==> config.mk <==
export PLATFORM = ihp-sg13g2
export DESIGN_NAME = instr_fetch_unit
export DESIGN_NICKNAME = d
export VERILOG_FILES = /design/src/rtl/instr_fetch_unit.sv
export SDC_FILE = /design/constraint.sdc
export NUM_CORES = 1
export LEC_CHECK = 0
export ABC_CLOCK_PERIOD_IN_PS = 2800
export BUFFER_PORTS_ARGS = -buffer_cell sg13g2_buf_2
export CORE_UTILIZATION = 61
export CTS_BUF_LIST = sg13g2_buf_16
export DETAILED_ROUTE_END_ITERATION = 7
export PLACE_DENSITY_LB_ADDON = 0.2
export SLEW_MARGIN = 0
export SYNTH_ARGS = -nofsm -noshare
export SYNTH_HDL_FRONTEND = slang
export SYNTH_SLANG_ARGS = --single-unit
==> constraint.sdc <==
create_clock -name clk -period 2.8 [get_ports clk]
set_input_delay 0.84 -clock clk [delete_from_list [all_inputs] [get_ports clk]]
set_output_delay 0.84 -clock clk [all_outputs]
set_load 0.05 [all_outputs]
==> src/rtl/instr_fetch_unit.sv <==
// rtl/instr_fetch_unit.sv - RISC-V instruction fetch: PC, single-outstanding imem handshake, in-order queue
module instr_fetch_unit #(
  parameter logic [31:0] RESET_PC = 32'h0000_0000,
  parameter int          DEPTH    = 2
) (
  input  logic        clk,
  input  logic        rst_n,
  output logic        imem_req,
  output logic [31:0] imem_addr,
  input  logic        imem_gnt,
  input  logic        imem_rvalid,
  input  logic [31:0] imem_rdata,
  input  logic        redirect,
  input  logic [31:0] redirect_pc,
  output logic        instr_valid,
  output logic [31:0] instr,
  output logic [31:0] instr_pc,
  output logic [31:0] instr_pc_plus4,
  input  logic        instr_ready
);
  localparam int PW = $clog2(DEPTH);
  localparam int CW = $clog2(DEPTH + 1);

  typedef enum logic [1:0] {S_REQ, S_WAIT, S_DROP} state_t;

  state_t          state, state_nxt;
  logic [31:0]     fetch_pc;
  logic [PW-1:0]   rd_ptr, wr_ptr;
  logic [CW-1:0]   count;
  logic [31:0]     q_instr [DEPTH];
  logic [31:0]     q_pc    [DEPTH];
  logic            push, pop, granted;

  assign imem_addr   = fetch_pc;
  assign instr_valid = (count != '0);
  assign push        = (state == S_WAIT) && imem_rvalid && !redirect;
  assign pop         = instr_valid && instr_ready && !redirect;
  assign granted     = imem_req && imem_gnt;

  // Request only when idle, with queue room, and not being redirected.
  always_comb begin
    state_nxt = state;
    imem_req  = 1'b0;
    case (state)
      S_REQ: begin
        imem_req = rst_n && (count < CW'(DEPTH)) && !redirect;
        if (imem_req && imem_gnt) state_nxt = S_WAIT;
      end
      S_WAIT: begin
        if (imem_rvalid)   state_nxt = S_REQ;
        else if (redirect) state_nxt = S_DROP;
      end
      S_DROP: begin
        if (imem_rvalid) state_nxt = S_REQ;
      end
      default: state_nxt = S_REQ;
    endcase
  end

  always_ff @(posedge clk or negedge rst_n) begin
    if (!rst_n) begin
      state    <= S_REQ;
      fetch_pc <= RESET_PC;
      rd_ptr   <= '0;
      wr_ptr   <= '0;
      count    <= '0;
    end else begin
      state <= state_nxt;
      if (redirect) begin
        fetch_pc <= {redirect_pc[31:2], 2'b00};
        rd_ptr   <= '0;
        wr_ptr   <= '0;
        count    <= '0;
      end else begin
        if (granted) fetch_pc <= fetch_pc + 32'd4;
        if (push) wr_ptr <= (wr_ptr == PW'(DEPTH - 1)) ? '0 : wr_ptr + 1'b1;
        if (pop)  rd_ptr <= (rd_ptr == PW'(DEPTH - 1)) ? '0 : rd_ptr + 1'b1;
        if (push && !pop)      count <= count + 1'b1;
        else if (pop && !push) count <= count - 1'b1;
      end
    end
  end

  // fetch_pc already advanced at grant, so the response belongs to fetch_pc-4.
  always_ff @(posedge clk) begin
    if (push) begin
      q_instr[wr_ptr] <= imem_rdata;
      q_pc[wr_ptr]    <= fetch_pc - 32'd4;
    end
  end

  assign instr          = instr_valid ? q_instr[rd_ptr] : 32'h0;
  assign instr_pc       = instr_valid ? q_pc[rd_ptr] : 32'h0;
  assign instr_pc_plus4 = instr_valid ? q_pc[rd_ptr] + 32'd4 : 32'h0;

endmodule
Word-level counts from Yosys, hierarchy flattened
Memory sizes are Yosys's and may differ from the RTL's.
Cells that the tools add are included.
{"block": "classes", "shifts": 0, "reduce_logical": 20, "n_mul": 0, "eq_ne": 5, "order_cmp": 1, "n_addsub": 7, "div_mod_pow": 0, "bitwise_logic": 0, "mux": 22}
{"operator": "$mux 32", "n": 5}
{"operator": "$add 32x3->32 const B", "n": 2}
{"operator": "$sub 32x3->32 const B", "n": 1}
{"operator": "$mux 2", "n": 7}
{"operator": "$logic_and 1x1->1", "n": 10}
{"operator": "$mux 1", "n": 9}
{"operator": "$reduce_bool 2->1", "n": 4}
{"operator": "$pmux 2 s3", "n": 1}
{"operator": "$ne 2x2->1 const B", "n": 2}
{"operator": "$logic_not 1->1", "n": 3}
{"operator": "$ne 3x3->1 const B", "n": 1}
{"operator": "$reduce_and 3->1", "n": 1}
{"operator": "$reduce_bool 3->1", "n": 1}
{"operator": "$add 1x1->1 const B", "n": 2}
{"operator": "$add 2x1->2 const B", "n": 1}
{"operator": "$eq 2x1->1 const B", "n": 1}
{"operator": "$eq 2x2->1 const B", "n": 1}
{"operator": "$logic_not 2->1", "n": 1}
{"operator": "$lt 2x2->1 const B", "n": 1}
{"operator": "$sub 2x1->2 const B", "n": 1}
{"block": "word_totals", "memories": 2, "wordCells": 62, "romBits": 0, "mem_bits_rw": 128, "register_bits": 38, "in_bits": 70, "latchBits": 0, "out_inout_bits": 130}
{"memory": "q_instr", "words": 2, "width": 32, "rd": 1, "rd_ports_with_merged_regs": 0, "write_ports": 1, "line": "30", "text": "logic [31:0] q_instr [DEPTH];"}
{"memory": "q_pc", "words": 2, "width": 32, "rd": 1, "rd_ports_with_merged_regs": 0, "write_ports": 1, "line": "31", "text": "logic [31:0] q_pc [DEPTH];"}

Logic depth before layout (Yosys ltp)
Gate-level depths: netlist of the first run.
{"block": "logic_depth", "ltp_word": 8, "ltp_mapped": 11}

Least setup slack after synthesis of the first run
No wires, ideal clock.
{"block": "synth_timing", "path_type": "register -> output", "from": "reg rd_ptr", "to": "out instr_pc_plus4[26]", "path_slack_ps": 443, "stages_incl_launch_ff": 11, "t_arrival_ps": 1517, "cell_sequence": "dfrbpq_1 > buf_4 > buf_8 > buf_8 > nand4_1 > o21ai_1 > nand3_1 > buf_2 > nor4_1 > nor2_1 > nor3_1"}
{"block": "synth_between", "elab_chain_cells": 3}
{"element": "from (decl)", "line": "28", "text": "logic [PW-1:0] rd_ptr, wr_ptr;"}
{"element": "from (signal assigned)", "line": "77", "text": "if (pop) rd_ptr <= (rd_ptr == PW'(DEPTH - 1)) ? '0 : rd_ptr + 1'b1;"}
{"element": "$mem_v2 2x32"}
{"element": "$add 32x3->32", "line": "94", "text": "assign instr_pc_plus4 = instr_valid ? q_pc[rd_ptr] + 32'd4 : 32'h0;"}
{"element": "$mux 32", "line": "94"}
{"element": "to (decl)", "line": "18", "text": "output logic [31:0] instr_pc_plus4,"}
No other way between the ends.

Worst setup path after layout of the first run
{"block": "layout_timing", "from": "reg rd_ptr", "to": "out instr_pc_plus4[25]"}
The elaborated chain is that of the path after synthesis.

==> flow_summary.yaml, run 1 <==
run_status:
  status: "complete, but fails checks"
  violations: "fanout limit"
sta:
  finalSetupViolations: 0
  final_hold_viol_count: 0
  period_needed_ns: 2.68
  worst_pin_slew_ns: 0.350
  maxSlewHeadroom_pct: 86.1
  final.setup.tns_ns: 0
  rsz0062_at_grt: "false"
  finClkSkew_ns: 0.00586
  drv_fanout: 1
  drv_slew: 0
  clock.fmax_ghz: 0.372
  period_share_pct: 95.9
yosys:
  syn_area_mm2: 0.0169
  ys_ff_latch: 160
  seq_area_frac_synth_pct: 46.3
  synth_cells: 1041
  yosysWarnings: 1
  ys_types: 36
  ys.flop_type: "dfrbpq_1"
  syn_area_per_cell_um2: 16.3
die:
  fp-row-count: 43
  ioPinCount: 200
  die_w_um: 202
  start_util_pct: 62.8
  dieArea_mm2: 0.0407
  n_tap_cell: 0
  die_h_um: 202
  coreArea_mm2: 0.0270
critical_path:
  crit_path_start_kind: "register"
  critical_path_class: "reg2out"
  worst_path_max_delay_cell: "dfrbpq_2"
  reg2reg_from: "imem_addr[4]"
  max_stage_delay_ns: 0.22
  crit_start: "rd_ptr"
  path_delay_family: "buffers and inverters"
  crit_fanout: 7
  ff2ff_path_depth: 7
  critical_path_buf_inv_count: 4
  worstSetupEndpointType: "primary output"
  arrival_ns: 1.84
  cp.depth: 9
  worstSetupEndpoint: "instr_pc_plus4[25]"
  required_ns: 1.96
  r2r_slack_ns: 0.86
  crit_chain: "buf_2 > nand4_1 > o21ai_1 > buf_1 > buf_1 > and2_1 > nand4_1 > a21oi_1 > buf_2"
  timing.rr.end: "q_pc[1][26]"
grt:
  gr-usage-metal2_pct: 32.4
  grt_use_metal4_pct: 0.315
  grt_use_metal3_pct: 17.8
  grt_start_max_net_pins: 17
  grt_overflow_total: 0
  antenna_found_initial: 0
  grt_pass1_vias: 8442
  grt-busiest-layer: "Metal2"
  grt_pass1_wl_mm: 58.0
  track_usage_pct: 12.2
layout:
  antenna_cells: 0
  drive_above_1_share_pct: 19.4
  num-fill-cells: 1024
  fin_nets: 1497
  syn_to_final_growth_pct: 28.1
place:
  routabilityCongestion: 0.571
  portBuffers: 191
  dp_hpwl_mm: 27.9
clock_tree:
  root_buffer: "buf_16"
  clock-sinks: 160
  cts_tree: "done"
  clk_latency_ns: 0.29
  postCtsHoldBufs: 0
  cts-buffers-inserted: 49
  clk_pin_slew_worst_paths_ns: 0.02
  htree_levels: 5
  clockBufferDepth: 3
pwr:
  max-vdd-ir-drop_mv: 3.80
  leakage_nw: 511
  finalPower_mw: 8.29
  cellPowerDensity_mw_per_mm2: 382
drt:
  postRouteAntennaNets: 0
  post_drt_wl_per_cell_um: 26.3
  drt_wl_total_mm: 37.5
  viasPerCell: 5.86
  drt-initial-drc-count: 574
  via_count: 8353
  first_pass_iters: 5
  post-route-drc-count: 0
job:
  drv.max_cap_violation_count: 0
min_path:
  hold_class: "reg2reg"
sequential cells by signal, summed over array words and instances, names as in the netlist:
| register | flops |
|---|---|
| rd_ptr | 1 |
| q_pc | 60 |
| state | 2 |
| count | 2 |
| q_instr | 64 |
| wr_ptr | 1 |
| imem_addr | 30 |
layer usage:
layer	part of all wire, %	wire [um]
Metal4	3.6	1370
Metal3	41	15500
Metal5	0.15	58
Metal2	55	20600
placed cells by master (no fill, tap or decap), drive strengths merged, types with 6 or more instances in the layout:
master  synthesis  final
a21oi         107    107
nand2b         57     57
a21o            6      6
xnor2          34     34
inv            19     19
nand3b         10     10
nand3          27     27
nor2b          23     23
nand2         104    104
nor4           16     16
or2             8      8
o21ai          43     43
dfrbpq        160    160
nor3           26     26
nor2          110    110
tielo           1      6
nand4          22     22
mux2           89     89
and2           30     30
buf            99    355
tiehi           1    124
a22oi          17     17
xor2           11     11
cell usage after synthesis (all sizes together) (3+ instances only):
library cell | instances | area [um^2]
a21o | 6 | 76.2
o21ai | 43 | 390
xor2 | 11 | 160
nand2b | 57 | 517
mux2 | 89 | 1620
or2 | 8 | 72.6
or3 | 5 | 63.5
and4 | 5 | 72.6
nor2b | 23 | 209
nand3b | 10 | 127
dfrbpq | 160 | 7840
and3 | 5 | 63.5
inv | 19 | 103
and2 | 30 | 272
or4 | 3 | 43.5
nand2 | 104 | 758
buf | 99 | 1040
nor2 | 110 | 798
a21oi | 107 | 971
nand3 | 27 | 245
a221oi | 3 | 43.5
a22oi | 17 | 184
nand4 | 22 | 240
nor3 | 26 | 287
nor4 | 16 | 250
xnor2 | 34 | 494
metrics by stage:
| step | setup WS, ns | hold WS [ns] | util (%) | area, um^2 | cells |
|---|---|---|---|---|---|
| after floorplan | 0.443 | 0.260 | - | 17900 | 1169 |
| after global placement | 0.300 | 0.270 | 71.8 | 19400 | 1370 |
| after detailed placement | 0.177 | 0.278 | 71.8 | 19400 | 1370 |
| after CTS | 0.00600 | 0.284 | 80.2 | 21600 | 1421 |
| after global routing | 0.000512 | 0.310 | 80.4 | 21700 | 1425 |
| final | 0.115 | 0.280 | 80.4 | 21700 | 1425 |
cell type report:
class,instances,area [um^2],share of cell area [%]
tie,130,943,4.35
inverter,19,103,0.476
clock buffer,49,2220,10.2
timing repair buffer,306,2610,12.0
multi-input combinational,761,7990,36.8
sequential,160,7840,36.1
cell families (layout without fill, tap and decap cells):
group | Yosys count | after routing | share of synthesized area, %
and+or+nand+nor | 451 | 451 | 23.7
AOI/OAI and AO/OA | 176 | 176 | 9.83
DFF | 160 | 160 | 46.3
buffers and inverters | 118 | 374 | 6.72
muxes | 89 | 89 | 9.54
xor gates and xnor gates | 45 | 45 | 3.85
other | 2 | 130 | 0.0857
report_power, final:
part,switching [mW],internal [mW],total [mW]
sequential,0.201,3.63,3.83
combinational,0.603,0.420,1.02
clock,0.904,2.53,3.43
total,1.71,6.58,8.29
worst min-delay path by stage:
stage                           start     endpoint  depth (start not counted)
after floorplan           q_pc[0][29]  q_pc[0][29]                          2
after global placement    q_pc[0][29]  q_pc[0][29]                          2
after detailed placement  q_pc[0][28]  q_pc[0][28]                          2
after CTS                 q_pc[0][31]  q_pc[0][31]                          2
after global routing      q_pc[0][29]  q_pc[0][29]                          2
final                     q_pc[0][31]  q_pc[0][31]                          2
worst min-delay path, cell delays in order (launching register included):
cell and delay [ns]:
dfrbpq_1 0.17, nand2_1 0.04, o21ai_1 0.04
repair_timing:
item                                   4_1_cts  5_1_grt
setup buffers                                2        4
endpoints found under the hold margin        0        0
pin swaps                                    1        5
setup endpoints to repair                   11       20
gates resized for setup                      7       10
No activity file was read; power rests on OpenSTA's default activity.
==> run 2, diff against run 1 <==
--- a/config.mk
+++ b/config.mk
@@ -5,9 +5,9 @@
 export SDC_FILE = /design/constraint.sdc
 export NUM_CORES = 1
 export LEC_CHECK = 0
-export ABC_CLOCK_PERIOD_IN_PS = 2800
+export ABC_CLOCK_PERIOD_IN_PS = 3000
 export BUFFER_PORTS_ARGS = -buffer_cell sg13g2_buf_2
-export CORE_UTILIZATION = 61
+export CORE_UTILIZATION = 57
 export CTS_BUF_LIST = sg13g2_buf_16
 export DETAILED_ROUTE_END_ITERATION = 7
 export PLACE_DENSITY_LB_ADDON = 0.2
==> constraint.sdc (replaced) <==
create_clock -name clk -period 3 [get_ports clk]
set_input_delay 0.9 -clock clk [delete_from_list [all_inputs] [get_ports clk]]
set_output_delay 0.9 -clock clk [all_outputs]
set_load 0.05 [all_outputs]
==> run 2 against run 1 <==
Against the previous run:
- count of clock-buffer cells in the layout stayed put
- largest power group unchanged
- die area is 5.8% higher
- sequential power is 6.5% lower
- the run still ends with fanout limit unresolved
- critical path depth grew 2
- critical path type unchanged
- clock skew rose by 0.00059 ns
- global-route usage down 1.0 points
==> flow_summary.yaml, run 2 (synthesis results as in run 1) <==
die:
  dieArea_mm2: 0.0430
  die_h_um: 207
  coreArea_mm2: 0.0292
  fp-row-count: 45
  ioPinCount: 200
  n_tap_cell: 0
  start_util_pct: 58.0
  die_w_um: 207
run_status:
  status: "complete, but fails checks"
  violations: "fanout limit"
clock_tree:
  clk_pin_slew_worst_paths_ns: 0.02
  clk_latency_ns: 0.29
  htree_levels: 5
  root_buffer: "buf_16"
  postCtsHoldBufs: 0
  clockBufferDepth: 3
  cts-buffers-inserted: 49
  cts_tree: "done"
  clock-sinks: 160
critical_path:
  arrival_ns: 1.94
  crit_path_start_kind: "register"
  crit_fanout: 8
  worstSetupEndpointType: "primary output"
  required_ns: 2.10
  critical_path_class: "reg2out"
grt:
  antenna_found_initial: 0
  grt_pass1_wl_mm: 56.0
  track_usage_pct: 11.2
  grt_pass1_vias: 8510
  grt_overflow_total: 0
  grt_start_max_net_pins: 17
drt:
  post_drt_wl_per_cell_um: 25.3
  first_pass_iters: 4
  metal4_length_mm: 1.13
  post-route-drc-count: 0
  drt_wl_total_mm: 36.3
  metal2Wirelength_mm: 18.8
  via_count: 8228
  wl_metal3_mm: 16.3
  postRouteAntennaNets: 0
  viasPerCell: 5.74
  drt-initial-drc-count: 437
sta:
  rsz0062_at_grt: "false"
  final.setup.tns_ns: 0
  period_needed_ns: 2.84
  drv_fanout: 1
  finClkSkew_ns: 0.00645
  finalSetupViolations: 0
  hold_slack_ns: 0.284
  final_hold_viol_count: 0
  drv_slew: 0
  clock.fmax_ghz: 0.352
  maxSlewHeadroom_pct: 82.9
  period_share_pct: 94.8
  worst_pin_slew_ns: 0.428
pwr:
  leakage_nw: 634
  max-vdd-ir-drop_mv: 3.14
  cellPowerDensity_mw_per_mm2: 354
  p_seq_share_pct: 46.4
  p_sw_mw: 1.56
  combPwrFrac_pct: 12.1
  swShare_pct: 20.2
  finalPower_mw: 7.70
  p_int_mw: 6.14
  p_clk_share_pct: 41.5
layout:
  fin_nets: 1505
  finish.utilization_pct: 74.4
  final_common_cell: "buf_2"
  syn_to_final_growth_pct: 28.3
  largest_reg_flops: 64
  drive_above_1_share_pct: 18.6
  regMostFlops: "q_instr"
  final_cell_mix: "196 x buf_2, 159 x dfrbpq_1, 124 x tiehi, 114 x buf_1, 110 x nor2_1"
  antenna_cells: 0
  design_area_mm2: 0.0217
place:
  routabilityCongestion: 0.570
  portBuffers: 191
  dp_hpwl_mm: 28.1
  dpl_cell_area_mm2: 0.0194
min_path:
  hold_class: "reg2reg"
job:
  drv.max_cap_violation_count: 0
==> run 2: cell count changes in the layout (fill, tap and decap cells not counted) <==
cell    delta
nor2_2     -1
nor4_2     -2
and2_2     -1
nor4_1     +2
mux2_2     -1
buf_4      -1
buf_8      +2
buf_2      -6
nor3_1     +1
buf_1     +13
mux2_1     +1
nor2_1     +1
nor3_2     -1
and2_1     +1
==> run 2: worst paths after layout <==
check | start | endpoint | slack, ns | depth (start not counted)
max | rd_ptr | instr_pc_plus4[30] | 0.16 | 11
min | q_pc[0][28] | q_pc[0][28] | 0.28 | 2
max reg2reg | imem_addr[4] | q_pc[1][26] | 1.04 | 7
min reg2reg | q_pc[0][28] | q_pc[0][28] | 0.28 | 2
max in group asynchronous | rst_n | count[0] | 1.23 | 5
min in group asynchronous | rst_n | imem_addr[28] | 1.06 | 2
==> run 2: area by class of cell <==
class	count	area, um^2
inverters	19	103
clock buffers	49	2220
fillers	1272	7480
flip-flops and latches	160	7840
repair buffers	314	2680
tie cells	130	943
multi-input cells	761	7950
==> run 2: worst max-delay path, stage by stage (launching register included) <==
cell      delay [ns]
dfrbpq_2        0.22
buf_8           0.10
buf_8           0.08
buf_1           0.13
buf_1           0.13
nand2b_1        0.12
o21ai_1         0.17
and3_1          0.18
nand2_1         0.07
or4_1           0.17
mux2_1          0.14
buf_2           0.15
==> run 2: timing repair <==
item,in CTS,in global routing
gates resized for setup,0,5
setup buffers,3,4
gates cloned,0,0
pin swaps,1,2
endpoints found under the setup margin,3,15
==> run 2: layer usage <==
| layer | track usage [%] | share of wire, % |
|---|---|---|
| Metal2 | 27.5 | 52 |
| Metal3 | 18.1 | 45 |
| Metal4 | 0.0828 | 3.1 |
| Metal5 | 0 | 0 |
==> run 2: per-stage QoR <==
stage / worst slack [ns] / instances
after floorplan: 0.583 / 1169
after global routing: 0.00197 / 1433
final: 0.156 / 1433
after CTS: 0.00675 / 1429
after global placement: 0.273 / 1377
after detailed placement: 0.231 / 1377
==> run 2: power groups by stage <==
| stage | Clock, mW | Sequential (mW) | Combinational, mW |
|---|---|---|---|
| 4_1_cts | 3.21 | 3.58 | 0.930 |
| 2_1_floorplan | 0 | 3.58 | 0.668 |
| 3_5_place_dp | 0 | 3.59 | 0.916 |
| 5_1_grt | 3.30 | 3.61 | 1.03 |
| 6_report | 3.19 | 3.58 | 0.933 |
| 3_3_place_gp | 0 | 3.58 | 0.891 |
==> run 3, diff against run 2 <==
--- a/config.mk
+++ b/config.mk
@@ -7,10 +7,12 @@
 export LEC_CHECK = 0
 export ABC_CLOCK_PERIOD_IN_PS = 3000
 export BUFFER_PORTS_ARGS = -buffer_cell sg13g2_buf_2
+export CAP_MARGIN = 20
 export CORE_UTILIZATION = 57
 export CTS_BUF_LIST = sg13g2_buf_16
 export DETAILED_ROUTE_END_ITERATION = 7
-export PLACE_DENSITY_LB_ADDON = 0.2
+export PLACE_DENSITY = 0.87
+export SETUP_SLACK_MARGIN = 0.3
 export SLEW_MARGIN = 0
 export SYNTH_ARGS = -nofsm -noshare
 export SYNTH_HDL_FRONTEND = slang
==> run 3 against run 2 <==
Against the previous run:
- the flow still finishes with violations (fanout limit)
- wire length increased by 18%
- final area increased by 3.6%
- critical path depth decreased by 1
- worst hold slack improved by 0.0067 ns
- sequential share of layout area decreased by 1.3 points
- count of clock-buffer cells in the layout unchanged
- core utilization increased by 2.7 points
- first-iteration DRC count increased by 100%
- flip-flop and latch count unchanged
==> flow_summary.yaml, run 3 (synthesis results as in run 1) <==
critical_path:
  r2r_slack_ns: 0.95
  timing.rr.end: "q_pc[1][26]"
  worst_path_max_delay_cell: "dfrbpq_2"
  crit_chain: "buf_8 > buf_8 > nand3_1 > a22oi_1 > nand3_1 > buf_8 > nor4_1 > xnor2_1 > nor2_1 > buf_2"
  critical_path_buf_inv_count: 4
  critical_path_class: "reg2out"
  arrival_ns: 1.87
  max_stage_delay_ns: 0.20
  worstSetupEndpointType: "primary output"
  ff2ff_path_depth: 7
  required_ns: 2.10
  reg2reg_from: "imem_addr[4]"
  crit_path_frequent_cell: "buf_8"
  crit_path_start_kind: "register"
  crit_fanout: 8
  path_delay_family: "simple AND/OR/NAND/NOR gates"
place:
  portBuffers: 191
  routabilityCongestion: 0.533
  dp_hpwl_mm: 28.3
  placed_cells: 1365
sta:
  clock.fmax_ghz: 0.361
  final.setup.tns_ns: 0
  maxSlewHeadroom_pct: 75.2
  period_share_pct: 92.2
  final_hold_viol_count: 0
  worst_pin_slew_ns: 0.622
  drv_fanout: 1
  rsz0062_at_grt: "true"
  drv_slew: 0
  finalSetupViolations: 0
  period_needed_ns: 2.77
  finClkSkew_ns: 0.0158
clock_tree:
  cts_tree: "done"
  root_buffer: "buf_16"
  cts-buffers-inserted: 49
  clock-sinks: 160
  clk_latency_ns: 0.30
  postCtsHoldBufs: 0
  clk_pin_slew_worst_paths_ns: 0.02
  clockBufferDepth: 3
  htree_levels: 5
min_path:
  hold_class: "reg2reg"
  hold_end: "q_pc[0][29]"
  hold_depth: 2
  hold_path.startpoint: "q_pc[0][29]"
die:
  start_util_pct: 58.0
  fp-row-count: 45
  ioPinCount: 200
  dieArea_mm2: 0.0430
  coreArea_mm2: 0.0292
  die_h_um: 207
  n_tap_cell: 0
  die_w_um: 207
drt:
  wl_metal3_mm: 17.4
  first_pass_iters: 4
  metal4_length_mm: 3.15
  via_count: 9079
  post_drt_wl_per_cell_um: 29.2
  viasPerCell: 6.22
  postRouteAntennaNets: 0
  post-route-drc-count: 0
  highest_layer: "Metal5"
  drt-initial-drc-count: 876
  metal2Wirelength_mm: 22.1
  drt_wl_total_mm: 42.7
grt:
  grt_pass1_vias: 8601
  grt_overflow_total: 0
  grt_pass1_wl_mm: 58.8
  antenna_found_initial: 0
  track_usage_pct: 11.9
  grt_start_max_net_pins: 17
layout:
  antenna_cells: 0
  regMostFlops: "q_instr"
  final_common_cell: "buf_2"
  drive_above_1_share_pct: 22.3
  largest_reg_flops: 64
  syn_to_final_growth_pct: 33.0
  finalNonFillerCells: 1460
  num-fill-cells: 1099
  fin_nets: 1532
  multiInputGateArea_mm2: 0.00814
  seq_area_mm2: 0.00784
  final_cell_mix: "190 x buf_2, 159 x dfrbpq_1, 124 x tiehi, 117 x buf_1, 105 x a21oi_1"
pwr:
  max-vdd-ir-drop_mv: 4.65
  cellPowerDensity_mw_per_mm2: 349
  leakage_nw: 627
run_status:
  violations: "fanout limit"
  status: "complete, but fails checks"
job:
  drv.max_cap_violation_count: 0
==> run 3: changes by cell type in the layout (fill, tap and decap cells not counted), sizes merged <==
cell  change
buf      +27
==> run 3: power by group <==
group / switching [mW] / internal (mW)
logic: 0.620 / 0.424
registers: 0.198 / 3.39
clock network: 0.875 / 2.36
total: 1.69 / 6.18
==> run 3: cell type report <==
cell class,instances,area share (%)
clock buffer,49,9.86
inverter,19,0.459
multi-input combinational,761,36.1
sequential,160,34.8
tie,130,4.19
timing repair buffer,341,14.6
==> run 3: worst max-delay path by stage <==
stage                         endpoint    from  slack (ns)  cells past startpoint
global route        instr_pc_plus4[24]  rd_ptr        0.14                     10
floorplan           instr_pc_plus4[26]  rd_ptr        0.58                     10
detailed placement  instr_pc_plus4[27]  rd_ptr        0.32                     11
finish              instr_pc_plus4[24]  rd_ptr        0.23                     10
global placement    instr_pc_plus4[27]  rd_ptr        0.37                     11
CTS                  instr_pc_plus4[8]  rd_ptr        0.30                     12
==> run 3: worst min-delay path, stage by stage (launching register included) <==
cell and delay (ns):
dfrbpq_1 0.17, nand2_1 0.04, o21ai_1 0.04
==> run 3: through the flow <==
stage	utilization, %	area [um^2]	power, mW	hold WS [ns]	setup WS, ns
floorplan	-	17900	4.25	0.260	0.583
global placement	66.2	19400	4.46	0.269	0.374
detailed placement	66.3	19400	4.51	0.277	0.320
CTS	74.8	21900	7.75	0.284	0.298
global route	77.1	22500	8.07	0.305	0.139
finish	77.1	22500	7.87	0.291	0.233
==> run 3: metal layers <==
layer	global-route usage, %	vias up
Metal1	-	4369
Metal2	30.5	4235
Metal3	18.2	466
Metal4	0.269	9
Metal5	0	-
==> run 3: repair_timing <==
item	CTS	global route
setup endpoints to repair	34	43
setup buffers	16	30
gates resized for setup	38	70
pin swaps	9	26
